$ cat config.mk
export PLATFORM = ihp-sg13g2
export DESIGN_NAME = vc_sa_req_tracker
export DESIGN_NICKNAME = d
export VERILOG_FILES = /design/src/rtl/vc_router_pkg.sv /design/src/rtl/rr_vc_select.sv /design/src/rtl/vc_sa_req_tracker.sv
export SDC_FILE = /design/constraint.sdc
export NUM_CORES = 1
export LEC_CHECK = 0
export BUFFER_PORTS_ARGS = -buffer_cell sg13g2_buf_2
export CORE_ASPECT_RATIO = 1.5
export CORE_MARGIN = 20
export CORE_UTILIZATION = 50
export CTS_CLUSTER_DIAMETER = 80
export DETAILED_ROUTE_END_ITERATION = 10
export PLACE_DENSITY = 0.71
export SETUP_SLACK_MARGIN = 0.15
export SLEW_MARGIN = 10
export SYNTH_ARGS = -nofsm -noshare
export SYNTH_HDL_FRONTEND = slang
export SYNTH_SLANG_ARGS = --single-unit
$ cat constraint.sdc
create_clock -name clk -period 1.51 [get_ports clk]
set_clock_uncertainty 0.1 [all_clocks]
set_input_delay 0.2265 -clock clk [delete_from_list [all_inputs] [get_ports clk]]
set_output_delay 0.2265 -clock clk [all_outputs]
set_load 0.03 [all_outputs]
$ cat src/rtl/vc_router_pkg.sv
// rtl/vc_router_pkg.sv - shared types and width helpers for the VC switch-allocation request tracker
//   vc_state_e    : per input VC binding state (IDLE, ACTIVE)
//   idx_width()   : bits needed to index n entries (at least 1)
//   credit_width(): bits needed to count 0..depth
package vc_router_pkg;

  typedef enum logic {
    IDLE   = 1'b0,
    ACTIVE = 1'b1
  } vc_state_e;

  function automatic int idx_width(input int n);
    return (n > 1) ? $clog2(n) : 1;
  endfunction

  function automatic int credit_width(input int depth);
    return $clog2(depth + 1);
  endfunction

endpackage

$ cat src/rtl/rr_vc_select.sv
// rtl/rr_vc_select.sv - round-robin pick of one requesting VC within an input port
//   clk, rst_n : clock, synchronous active-low reset
//   req        : [NUM_VC] ready VCs of this port
//   advance    : the presented selection was granted this cycle
//   adv_sel    : [NUM_VC] one-hot selection that was granted
//   gnt        : [NUM_VC] one-hot pick (zero when no request)
module rr_vc_select
  import vc_router_pkg::*;
#(
  parameter int NUM_VC = 2
) (
  input  logic              clk,
  input  logic              rst_n,
  input  logic [NUM_VC-1:0] req,
  input  logic              advance,
  input  logic [NUM_VC-1:0] adv_sel,
  output logic [NUM_VC-1:0] gnt
);

  localparam int PW = idx_width(NUM_VC);

  logic [PW-1:0] ptr_q;
  logic [PW-1:0] ptr_d;
  logic          found;

  // Scan from the pointer position, wrapping, and take the first request.
  always_comb begin
    gnt   = '0;
    found = 1'b0;
    for (int k = 0; k < NUM_VC; k++) begin
      for (int v = 0; v < NUM_VC; v++) begin
        if (!found && req[v] && (v == ((int'(ptr_q) + k) % NUM_VC))) begin
          gnt[v] = 1'b1;
          found  = 1'b1;
        end
      end
    end
  end

  // The pointer follows the granted selection, which in the registered
  // build is not the same as the current combinational pick.
  always_comb begin
    ptr_d = ptr_q;
    if (advance) begin
      for (int v = 0; v < NUM_VC; v++) begin
        if (adv_sel[v]) begin
          ptr_d = PW'((v + 1) % NUM_VC);
        end
      end
    end
  end

  always_ff @(posedge clk) begin
    if (!rst_n) begin
      ptr_q <= '0;
    end else begin
      ptr_q <= ptr_d;
    end
  end

endmodule

$ cat src/rtl/vc_sa_req_tracker.sv
// rtl/vc_sa_req_tracker.sv - tracks VC bindings and credits, raises per-port switch allocation requests
//   clk, rst_n    : clock, synchronous active-low reset
//   vc_grants     : [N][N] row i one-hot new binding of input VC i to output VC j
//   flit_valid    : [N] input VC buffer non-empty
//   flit_is_tail  : [N] head flit of input VC is a tail
//   sa_grant      : [NUM_PORTS] input port's presented request won switch allocation
//   credit_return : [N] one credit back for output VC j
//   port_req      : [NUM_PORTS][NUM_PORTS] one-hot requested output port per input port
//   sel_vc        : [NUM_PORTS][NUM_VC] one-hot VC behind port_req
//   err           : sticky protocol error
//   Macro VC_SA_REQ_REG_EN: register port_req/sel_vc (one-cycle latency).
module vc_sa_req_tracker
  import vc_router_pkg::*;
#(
  parameter int NUM_PORTS = 2,
  parameter int NUM_VC    = 2,
  parameter int BUF_DEPTH = 4
) (
  input  logic                                           clk,
  input  logic                                           rst_n,
  input  logic [NUM_PORTS*NUM_VC-1:0][NUM_PORTS*NUM_VC-1:0] vc_grants,
  input  logic [NUM_PORTS*NUM_VC-1:0]                    flit_valid,
  input  logic [NUM_PORTS*NUM_VC-1:0]                    flit_is_tail,
  input  logic [NUM_PORTS-1:0]                           sa_grant,
  input  logic [NUM_PORTS*NUM_VC-1:0]                    credit_return,
  output logic [NUM_PORTS-1:0][NUM_PORTS-1:0]            port_req,
  output logic [NUM_PORTS-1:0][NUM_VC-1:0]               sel_vc,
  output logic                                           err
);

  localparam int N  = NUM_PORTS * NUM_VC;
  localparam int IW = idx_width(N);
  localparam int CW = credit_width(BUF_DEPTH);

  vc_state_e     state_q  [N];
  vc_state_e     state_d  [N];
  logic [IW-1:0] bound_q  [N];
  logic [IW-1:0] bound_d  [N];
  logic [CW-1:0] credit_q [N];
  logic [CW-1:0] credit_d [N];
  logic          err_q;
  logic          err_d;

  logic [N-1:0]                          ready;
  logic [N-1:0]                          sent;
  logic [N-1:0]                          dec;
  logic [NUM_PORTS-1:0][NUM_VC-1:0]      sel_c;
  logic [NUM_PORTS-1:0][NUM_VC-1:0]      sel_eff;
  logic [NUM_PORTS-1:0][NUM_PORTS-1:0]   req_c;
  logic [NUM_PORTS-1:0]                  gacc;

  always_comb begin
    for (int i = 0; i < N; i++) begin
      ready[i] = (state_q[i] == ACTIVE) && flit_valid[i] && (credit_q[bound_q[i]] != '0);
    end
  end

  for (genvar p = 0; p < NUM_PORTS; p++) begin : g_port
    rr_vc_select #(
      .NUM_VC (NUM_VC)
    ) u_rr (
      .clk     (clk),
      .rst_n   (rst_n),
      .req     (ready[p*NUM_VC +: NUM_VC]),
      .advance (gacc[p]),
      .adv_sel (sel_eff[p]),
      .gnt     (sel_c[p])
    );
  end

  // Output port of the picked VC is its bound output VC divided by NUM_VC.
  always_comb begin
    req_c = '0;
    for (int p = 0; p < NUM_PORTS; p++) begin
      for (int v = 0; v < NUM_VC; v++) begin
        for (int q = 0; q < NUM_PORTS; q++) begin
          if (sel_c[p][v] && ((int'(bound_q[p*NUM_VC+v]) / NUM_VC) == q)) begin
            req_c[p][q] = 1'b1;
          end
        end
      end
    end
  end

`ifdef VC_SA_REQ_REG_EN
  logic [NUM_PORTS-1:0][NUM_PORTS-1:0] port_req_q;
  logic [NUM_PORTS-1:0][NUM_VC-1:0]    sel_vc_q;

  // A granted port shows nothing next cycle: the registered pick would be
  // stale relative to the credit/state update the grant just caused.
  always_ff @(posedge clk) begin
    if (!rst_n) begin
      port_req_q <= '0;
      sel_vc_q   <= '0;
    end else begin
      for (int p = 0; p < NUM_PORTS; p++) begin
        port_req_q[p] <= gacc[p] ? '0 : req_c[p];
        sel_vc_q[p]   <= gacc[p] ? '0 : sel_c[p];
      end
    end
  end

  assign sel_eff  = sel_vc_q;
  assign port_req = port_req_q;
  assign sel_vc   = sel_vc_q;
`else
  assign sel_eff  = sel_c;
  assign port_req = req_c;
  assign sel_vc   = sel_c;
`endif

  // A grant only counts against a non-empty presented selection.
  always_comb begin
    sent = '0;
    for (int p = 0; p < NUM_PORTS; p++) begin
      gacc[p] = sa_grant[p] && (sel_eff[p] != '0);
      for (int v = 0; v < NUM_VC; v++) begin
        sent[p*NUM_VC+v] = gacc[p] && sel_eff[p][v];
      end
    end
  end

  always_comb begin
    for (int j = 0; j < N; j++) begin
      dec[j] = 1'b0;
      for (int i = 0; i < N; i++) begin
        if (sent[i] && (bound_q[i] == IW'(j))) begin
          dec[j] = 1'b1;
        end
      end
    end
  end

  always_comb begin
    err_d = err_q;
    for (int i = 0; i < N; i++) begin
      logic [N-1:0]  g;
      logic          g_nz;
      logic          g_one;
      logic [IW-1:0] g_idx;
      logic          tail_sent;
      g         = vc_grants[i];
      g_nz      = (g != '0);
      g_one     = ($countones(g) == 1);
      g_idx     = '0;
      tail_sent = sent[i] && flit_is_tail[i];
      for (int j = 0; j < N; j++) begin
        if (g[j]) begin
          g_idx = IW'(j);
        end
      end
      state_d[i] = state_q[i];
      bound_d[i] = bound_q[i];
      if (state_q[i] == IDLE) begin
        if (g_one) begin
          state_d[i] = ACTIVE;
          bound_d[i] = g_idx;
        end else if (g_nz) begin
          err_d = 1'b1;
        end
      end else if (tail_sent) begin
        // Tail leaves this cycle; a clean grant rebinds without passing IDLE.
        if (g_one) begin
          bound_d[i] = g_idx;
        end else begin
          state_d[i] = IDLE;
          if (g_nz) begin
            err_d = 1'b1;
          end
        end
      end else if (g_nz) begin
        err_d = 1'b1;
      end
    end

    for (int j = 0; j < N; j++) begin
      credit_d[j] = credit_q[j];
      if (dec[j] && !credit_return[j]) begin
        if (credit_q[j] != '0) begin
          credit_d[j] = credit_q[j] - CW'(1);
        end
      end else if (credit_return[j] && !dec[j]) begin
        if (credit_q[j] == CW'(BUF_DEPTH)) begin
          err_d = 1'b1;
        end else begin
          credit_d[j] = credit_q[j] + CW'(1);
        end
      end
    end
  end

  always_ff @(posedge clk) begin
    if (!rst_n) begin
      for (int i = 0; i < N; i++) begin
        state_q[i]  <= IDLE;
        bound_q[i]  <= '0;
        credit_q[i] <= CW'(BUF_DEPTH);
      end
      err_q <= 1'b0;
    end else begin
      for (int i = 0; i < N; i++) begin
        state_q[i]  <= state_d[i];
        bound_q[i]  <= bound_d[i];
        credit_q[i] <= credit_d[i];
      end
      err_q <= err_d;
    end
  end

  assign err = err_q;

endmodule
# Yosys cells after proc, flatten, opt, wreduce, memory -nomap -nowiden

Memory sizes are Yosys's and may differ from the RTL's.
Cells that the tools add are included.

$add $sub $neg: 22
Equality and inequality tests: 22
Muxes and demuxes: 134
Bitwise logic cells: 14
Reduce and logical (&&, ||, !) cells: 106

Operators by type and width:

| cell                | number |
|---|---|
| $logic_not 32->1    | 8 |
| $mux 1              | 90 |
| $logic_and 1x1->1   | 64 |
| $mux 3              | 20 |
| $mux 2              | 24 |
| $reduce_bool 3->1   | 8 |
| $add 1x1->2         | 8 |
| $eq 2x2->1 const B  | 8 |
| $reduce_bool 4->1   | 4 |
| $logic_not 1->1     | 14 |
| $add 2x2->3         | 4 |
| $add 3x1->3 const B | 4 |
| $eq 3x1->1 const B  | 4 |
| $eq 3x3->1 const B  | 4 |
| $or 1x1->1          | 12 |
| $sub 3x1->3 const B | 4 |
| $eq 2x1->1 const B  | 4 |
| $logic_not 2->1     | 4 |
| $eq 2x2->1 const A  | 2 |
| $reduce_and 2->1    | 2 |
| $reduce_bool 2->1   | 2 |
| $add 1x1->1 const B | 2 |
| $and 1x1->1 const A | 2 |

Register bits after elaboration: 3
Bits in writable memories: 24
Input port bits: 32
Output and inout bits: 9
Logic and storage cells: 304
Memories kept: 3

Memories:

| memory   | depth | width | rd ports | clocked after Yosys merged registers in | wr ports | line                    | RTL |
|---|---|---|---|---|---|---|---|
| credit_q | 4     | 3     | 8        | 0                                       | 4        | vc_sa_req_tracker.sv:39 | `logic [CW-1:0] credit_q [N];` |
| bound_q  | 4     | 2     | 4        | 0                                       | 4        | vc_sa_req_tracker.sv:37 | `logic [IW-1:0] bound_q [N];` |
| state_q  | 4     | 1     | 4        | 0                                       | 4        | vc_sa_req_tracker.sv:35 | `vc_state_e state_q [N];` |

# Longest topological paths before layout

Gate-level depths: netlist of run 1.
An unclocked memory read counts as a cell.

Depth after elaboration: 47
Mapped depth: 9
Depth with buffers taken out: 8

# Cells and area by module

From an unflattened synthesis of run 1, not the netlist that was laid out.

Cells, all modules: 305
Area total of the unflattened synthesis: 4007.6 um^2

By module, submodules not included:

| module            | instances | cells each | area an instance (um^2) | seq. area each (um^2) |
|---|---|---|---|---|
| vc_sa_req_tracker | 1         | 285        | 3749.9                  | 1224.7 |
| rr_vc_select      | 2         | 10         | 128.8                   | 49.0 |

# Worst setup path before layout of run 1

Ideal clock, no wire load.

Path kind: reg-to-output
From: memory credit_q[1][0] in the netlist's numbering
To: output port port_req[2] in the netlist's numbering
Data arrival time: 1.258 ns
Data required time: 1.183 ns
Slack: -0.075 ns
Cell stages (with the launch flop): 7
Path buffers: 0
Cell sequence: dfrbpq_1 -> nor3_2 -> a22oi_1 -> a22oi_1 -> and4_1 -> nor2b_1 -> a21o_1

RTL lines:

| element            | line                    | RTL |
|---|---|---|
| start: declaration | vc_sa_req_tracker.sv:39 |  |
| end: declaration   | vc_sa_req_tracker.sv:26 | `output logic [NUM_PORTS-1:0][NUM_PORTS-1:0] port_req,` |

==> flow_metrics.env, run 1 <==
export IMPL_yosysWarningCount=1
export IMPL_fp_row_count=29
export IMPL_nWellTaps=0
export IMPL_number_of_global_route_vias_before_repair=2734
export IMPL_initial_utilization_pct=51.81
export IMPL_required_time_at_the_endpoint_of_the_critical_path_ps=1500
export IMPL_antenna_violations_before_repair=0
export IMPL_syn_instance_count=323
export IMPL_layout_utilization_pct=74.74
export IMPL_final_fill_count=411
export IMPL_clk_pin_slew_ps=50
export IMPL_criticalPathCategory="flip-flop to flip-flop"
export IMPL_setup_tns_ps=-4619
export IMPL_dieArea_um2=17710
export IMPL_antenna_cells=0
export IMPL_slew_violations=0
export IMPL_yosys_cell_types_count=34
export IMPL_io_pins=41
export IMPL_count_of_cells_along_the_worst_hold_path=2
export IMPL_power_density_nw_per_um2=300.8
export IMPL_area_delta_synth_final_pct=44.26
export IMPL_clk_latency_ps=200
export IMPL_final_common_cell="buf_1"
export IMPL_power_ir_vdd_worst_v=0.003126
export IMPL_clkPwrFrac_pct=16.4
export IMPL_post_route_drc_count=0
export IMPL_cts_buffers=5
export IMPL_postCtsHoldBufs=0
export IMPL_grt_usage_pct=8.242
export IMPL_power_switching_fraction_pct=24.56
export IMPL_arrival_ps=1740
export IMPL_finalSetupViolations=29
export IMPL_route_vias_total=2855
export IMPL_grt_setup_unrepaired="yes"
export IMPL_violations="setup timing"
export IMPL_gr_total_overflow=0
export IMPL_synth_top_flop_cell="dfrbpq_1"
export IMPL_die_height_um=153.3
export IMPL_post_route_worst_setup_slack_ps=-240.9
export IMPL_detail_route_antenna_nets=0
export IMPL_tritoncts="built"
export IMPL_timing_critical_path_fanout_max=4
export IMPL_share_of_final_layout_standard_cells_stronger_than_drive_strength_1_pct=26.09
export IMPL_relSlewSlack_pct=92.08
export IMPL_post_route_minimum_period_ps=1751
export IMPL_die_width_um=115.5
export IMPL_worst_pin_slew_ps=198.6
export IMPL_synth_area_per_cell_um2=13.25
export IMPL_timing_hold_violations_final=0
export IMPL_internal_pwr_total_w=0.001401
export IMPL_power_combinational_fraction_pct=27.0
export IMPL_netSwitchingPower_w=0.0004562
export IMPL_detail_route_wl_per_cell_um=20.95
export IMPL_static_leakage_power_nw=167.0
export IMPL_cts_htree_levels=2
export IMPL_cap_violations=0
export IMPL_maxClockFrequency_mhz=571.2
export IMPL_grt_first_pass_wirelength_um=16770
export IMPL_cts_sink_count=27
export IMPL_detail_route_wirelength_um=10600
export IMPL_gp_congestion=0.5193
export IMPL_hp_class="input pin to flip-flop"
export IMPL_final_period_utilization_pct=116.0
export IMPL_outcome="finished, violations left"
export IMPL_detailedRoute_firstPassIterationCount=4
export IMPL_core_area_um2=8261
export IMPL_cts_root_buffer="buf_4"
export IMPL_r2r_worst_path_cells=10
export IMPL_drv_fanout=0
export IMPL_grt_start_max_net_pins=9
export IMPL_drt_vias_per_instance=5.642
export IMPL_top_library_cells_by_usage_in_the_layout_fill_and_taps_aside="buf_1 (93), buf_2 (51), nor2_1 (30)"
export IMPL_drtIter0Drc=271
export IMPL_p_seq_share_pct=56.6
export IMPL_dpl_hpwl_um=8326
export IMPL_syn_area_um2=4280
export IMPL_yosysSeqAreaShare_pct=30.91
export IMPL_cts_root_to_sink_buffers=2
export IMPL_fin_nets=537
export IMPL_critical_path_endpoint_type="flip-flop"
export IMPL_numPortBuffers=40
export IMPL_ys_ff_latch=27
export IMPL_startpoint_type="flip-flop"
final timing paths:
path                                        endpoint  slack [ps]            startpoint
worst max register to register        credit_q[3][1]        -240        credit_q[3][0]
worst min-delay path                  credit_q[0][2]         150                 rst_n
worst max-delay path                  credit_q[3][1]        -240        credit_q[3][0]
worst min register to register  g_port[1].u_rr.ptr_q         220  g_port[1].u_rr.ptr_q
Yosys cell counts, types with 9 or more instances:
cell	instances	area (um2)
o21ai_1	20	181.4
dfrbpq_1	27	1323
a21oi_1	28	254.0
nor3_1	19	172.4
a22oi_1	15	162.7
nor4_1	11	119.8
nor2_1	35	254.0
nand3_1	11	99.79
mux2_1	9	163.3
nand4_1	11	119.8
and2_1	17	154.2
xnor2_1	11	159.7
inv_1	23	125.2
nand2_1	24	174.2
metal layers:
layer	track usage [%]	routed length, um
Metal2	24.24	6099
Metal3	10.56	3780
Metal4	0.1081	723
Metal5	0	0
worst max-delay path, cell delays in order (launching register included):
cell      delay (ps)
dfrbpq_2         200
or3_1            210
mux4_1           260
a21oi_2          100
buf_1             90
nand4_1          130
nand3_1           90
buf_4            120
mux2_1           170
xnor2_1           70
and2_1            90
final cells by class:
type	count	area, um2	share of cell area (%)
multi-input cells	264	2961	47.96
repair buffers	157	1450	23.48
flip-flops and latches	27	1348	21.83
tie cells	27	196.0	3.174
inverters	23	127.0	2.057
clock buffers	7	87.09	1.411
clock inverters	1	5.443	0.08816
registers in the layout, indices dropped and copies added, names as in the netlist:
| signal | count |
|---|---|
| state_q | 4 |
| bound_q | 8 |
| credit_q | 12 |
| g_port.u_rr.ptr_q | 2 |
| err | 1 |
power groups by stage:
| stage | clock (W) | sequential (W) | combinational (W) |
|---|---|---|---|
| floorplan | 0 | 0.00106 | 0.000254 |
| global placement | 0 | 0.00106 | 0.000403 |
| detailed placement | 0 | 0.00106 | 0.000411 |
| CTS | 0.000315 | 0.00105 | 0.000457 |
| global route | 0.000346 | 0.00105 | 0.000548 |
| finish | 0.000305 | 0.00105 | 0.000501 |
cell families after synthesis:
| family | count (synthesis) | share of synthesized area, % |
|---|---|---|
| simple gates | 166 | 35.44 |
| buf+inv | 31 | 5.257 |
| other cells | 1 | 0.1696 |
| compound gates | 69 | 15.97 |
| mux | 12 | 6.487 |
| xor+xnor | 17 | 5.766 |
| flops | 27 | 30.91 |
through the flow:
stage | instance area, um2 | setup slack (ps) | hold slack [ps] | instances | power (W)
2_1_floorplan | 4532 | 8.170 | 180.3 | 349 | 0.001316
4_1_cts | 5859 | -240.9 | 137.9 | 490 | 0.001821
6_report | 6174 | -240.9 | 153.5 | 506 | 0.001857
5_1_grt | 6174 | -371.7 | 152.0 | 506 | 0.001947
3_3_place_gp | 5398 | -160.1 | 204.6 | 462 | 0.001464
3_5_place_dp | 5398 | -210.6 | 212.5 | 462 | 0.001473
repair_timing:
action | in CTS | in global routing
gates resized for setup | 37 | 32
setup buffers | 20 | 16
pin swaps | 21 | 24
endpoints found under the setup margin | 32 | 32
Power figures use the tool's default switching activity.
==> inputs of run 2 (changes only) <==
Settings changed: CORE_UTILIZATION 50 to 40, PLACE_DENSITY 0.71 to 0.59.
==> run 2 against run 1 <==
Net effect: the run still ends with setup timing unresolved; largest power group unchanged; wire length is 6.0% higher; global-route usage is 0.93 points lower; count of clock-buffer cells in the layout stayed put; critical path depth is 2 lower; fmax is 1.7% lower; largest cell class unchanged; via count is 3.6% higher; critical path type is now flip-flop to output pin; clock power is 2% higher.
==> flow_metrics.env, run 2 (synthesis gave the netlist of run 1 again) <==
export IMPL_outcome="finished, violations left"
export IMPL_violations="setup timing"
export IMPL_worst_pin_slew_ps=250.5
export IMPL_antenna_violations_before_repair=0
export IMPL_hp_class="input pin to flip-flop"
export IMPL_detail_route_wirelength_um=11240
export IMPL_maxClockFrequency_mhz=561.5
export IMPL_share_of_final_layout_standard_cells_stronger_than_drive_strength_1_pct=25.81
export IMPL_grt_usage_pct=7.310
export IMPL_largest_register_ffs=12
export IMPL_critical_path_endpoint_type="output pin"
export IMPL_drt_vias_per_instance=5.654
export IMPL_slew_violations=0
export IMPL_r2r_worst_path_cells=13
export IMPL_top_library_cells_by_usage_in_the_layout_fill_and_taps_aside="buf_1 (103), buf_2 (55), nor2_1 (32)"
export IMPL_worstReg2RegStart="credit_q[0][0]"
export IMPL_timing_hold_violations_final=0
export IMPL_dieArea_um2=20750
export IMPL_count_of_cells_along_the_worst_hold_path=3
export IMPL_fp_row_count=32
export IMPL_timing_critical_path_fanout_max=4
export IMPL_postCtsHoldBufs=0
export IMPL_required_time_at_the_endpoint_of_the_critical_path_ps=1180
export IMPL_critical_path_slowest_cell="or3_1"
export IMPL_die_height_um=166.7
export IMPL_r2r_setup_slack_ps=-230
export IMPL_finalSetupViolations=32
export IMPL_relSlewSlack_pct=90.01
export IMPL_detail_route_antenna_nets=0
export IMPL_nWellTaps=0
export IMPL_max_stage_delay_ps=200
export IMPL_clk_pin_slew_ps=60
export IMPL_antenna_cells=0
export IMPL_numPortBuffers=40
export IMPL_criticalPathCategory="flip-flop to output pin"
export IMPL_post_route_worst_setup_slack_ps=-270.9
export IMPL_setup_tns_ps=-5039
export IMPL_crit_path_frequent_cell="buf_8"
export IMPL_top_layer="Metal5"
export IMPL_clk_latency_ps=200
export IMPL_grt_first_pass_wirelength_um=17470
export IMPL_die_width_um=124.5
export IMPL_route_vias_total=2957
export IMPL_arrival_ps=1450
export IMPL_post_route_drc_count=0
export IMPL_final_common_cell="buf_1"
export IMPL_post_route_minimum_period_ps=1781
export IMPL_tritoncts="built"
export IMPL_cap_violations=0
export IMPL_detail_route_wl_per_cell_um=21.49
export IMPL_most_flop_heavy_register="credit_q"
export IMPL_io_pins=41
export IMPL_routed_wl_metal4_um=745
export IMPL_hp_start="vc_grants[6]"
export IMPL_cts_sink_count=27
export IMPL_final_period_utilization_pct=117.9
export IMPL_startpoint_type="flip-flop"
export IMPL_reg_largest_list="credit_q: 12 flops, bound_q: 8 flops, state_q: 4 flops"
export IMPL_whs_endpoint="bound_q[1][1]"
export IMPL_grt_start_max_net_pins=9
export IMPL_dpl_hpwl_um=8591
export IMPL_metal2_routed_length_um=6393
export IMPL_fin_area_um2=6336
export IMPL_detailedRoute_firstPassIterationCount=4
export IMPL_cts_root_to_sink_buffers=2
export IMPL_drv_fanout=0
export IMPL_power_density_nw_per_um2=300.7
export IMPL_final_fill_count=600
export IMPL_drtIter0Drc=129
export IMPL_area_delta_synth_final_pct=48.03
export IMPL_crit_chain="or3_1 -> mux2_1 -> a22oi_1 -> buf_8 -> and4_2 -> nor2b_2 -> a21o_2 -> buf_8"
export IMPL_core_area_um2=10160
export IMPL_static_leakage_power_nw=267.6
export IMPL_regToRegEndpoint="credit_q[0][0]"
export IMPL_power_ir_vdd_worst_v=0.002593
export IMPL_fin_nets=554
export IMPL_gr_total_overflow=0
export IMPL_number_of_global_route_vias_before_repair=2815
export IMPL_cts_buffers=5
export IMPL_initial_utilization_pct=42.13
export IMPL_grt_setup_unrepaired="yes"
export IMPL_cts_htree_levels=2
export IMPL_cts_root_buffer="buf_4"
export IMPL_dpl_instance_area_um2=5514
export IMPL_metal3_wirelength_um=4075
export IMPL_pre_cts_slack_ps=-167.5
export IMPL_gp_congestion=0.5118
[run 2: changes by cell type in the layout (fill, tap and decap cells not counted), sizes merged]
cell / change
buf: +17
[run 2: per-stage QoR]
| stage | hold slack (ps) | total power (W) | utilization [%] | cells |
|---|---|---|---|---|
| floorplan | 180.3 | 0.001316 | - | 349 |
| global placement | 203.6 | 0.001492 | 54.27 | 473 |
| detailed placement | 200.8 | 0.001495 | 54.27 | 473 |
| CTS | 153.0 | 0.001874 | 60.34 | 515 |
| global route | 181.9 | 0.001988 | 62.36 | 523 |
| finish | 185.9 | 0.001905 | 62.36 | 523 |
[run 2: worst max-delay path by stage]
stage	start	to	cells after the start
floorplan	credit_q[1][0]	port_req[2]	6
global placement	credit_q[3][0]	err	9
detailed placement	credit_q[2][2]	err	9
CTS	credit_q[3][1]	port_req[2]	8
global route	credit_q[0][2]	port_req[3]	11
finish	credit_q[2][1]	port_req[2]	8
[run 2: where the power goes]
part	internal (W)	switching [W]
Combinational	0.000273	0.000278
Sequential	0.00102	0.0000269
Clock	0.000140	0.000171
[run 2: timing repair]
item,in CTS,in global routing
setup endpoints to repair,32,33
pin swaps,27,16
setup buffers,34,8
resized for setup,49,24
[run 2: critical path, delay by kind of cell (launching register included)]
kind,cells,cell delay (ps)
flip-flops,1,190
buffers and inverters,2,190
multiplexers,1,160
AND/OR/NAND/NOR,3,500
AO/OA/AOI/OAI,2,210
[run 2: area by class of cell]
cell class	count	area (um2)	share of cell area, %
multi-input cells	264	2919	46.08
repair buffers	174	1651	26.06
flip-flops and latches	27	1348	21.28
tie cells	27	196.0	3.093
inverters	23	128.8	2.033
clock buffers	7	87.09	1.375
clock inverters	1	5.443	0.08591
[run 2: per-layer routing]
| layer | GRT usage [%] | vias to the layer above |
|---|---|---|
| Metal4 | 0.5112 | 5 |
| Metal3 | 9.414 | 93 |
| Metal2 | 20.78 | 1304 |
| Metal5 | 0 | - |
| Metal1 | - | 1555 |
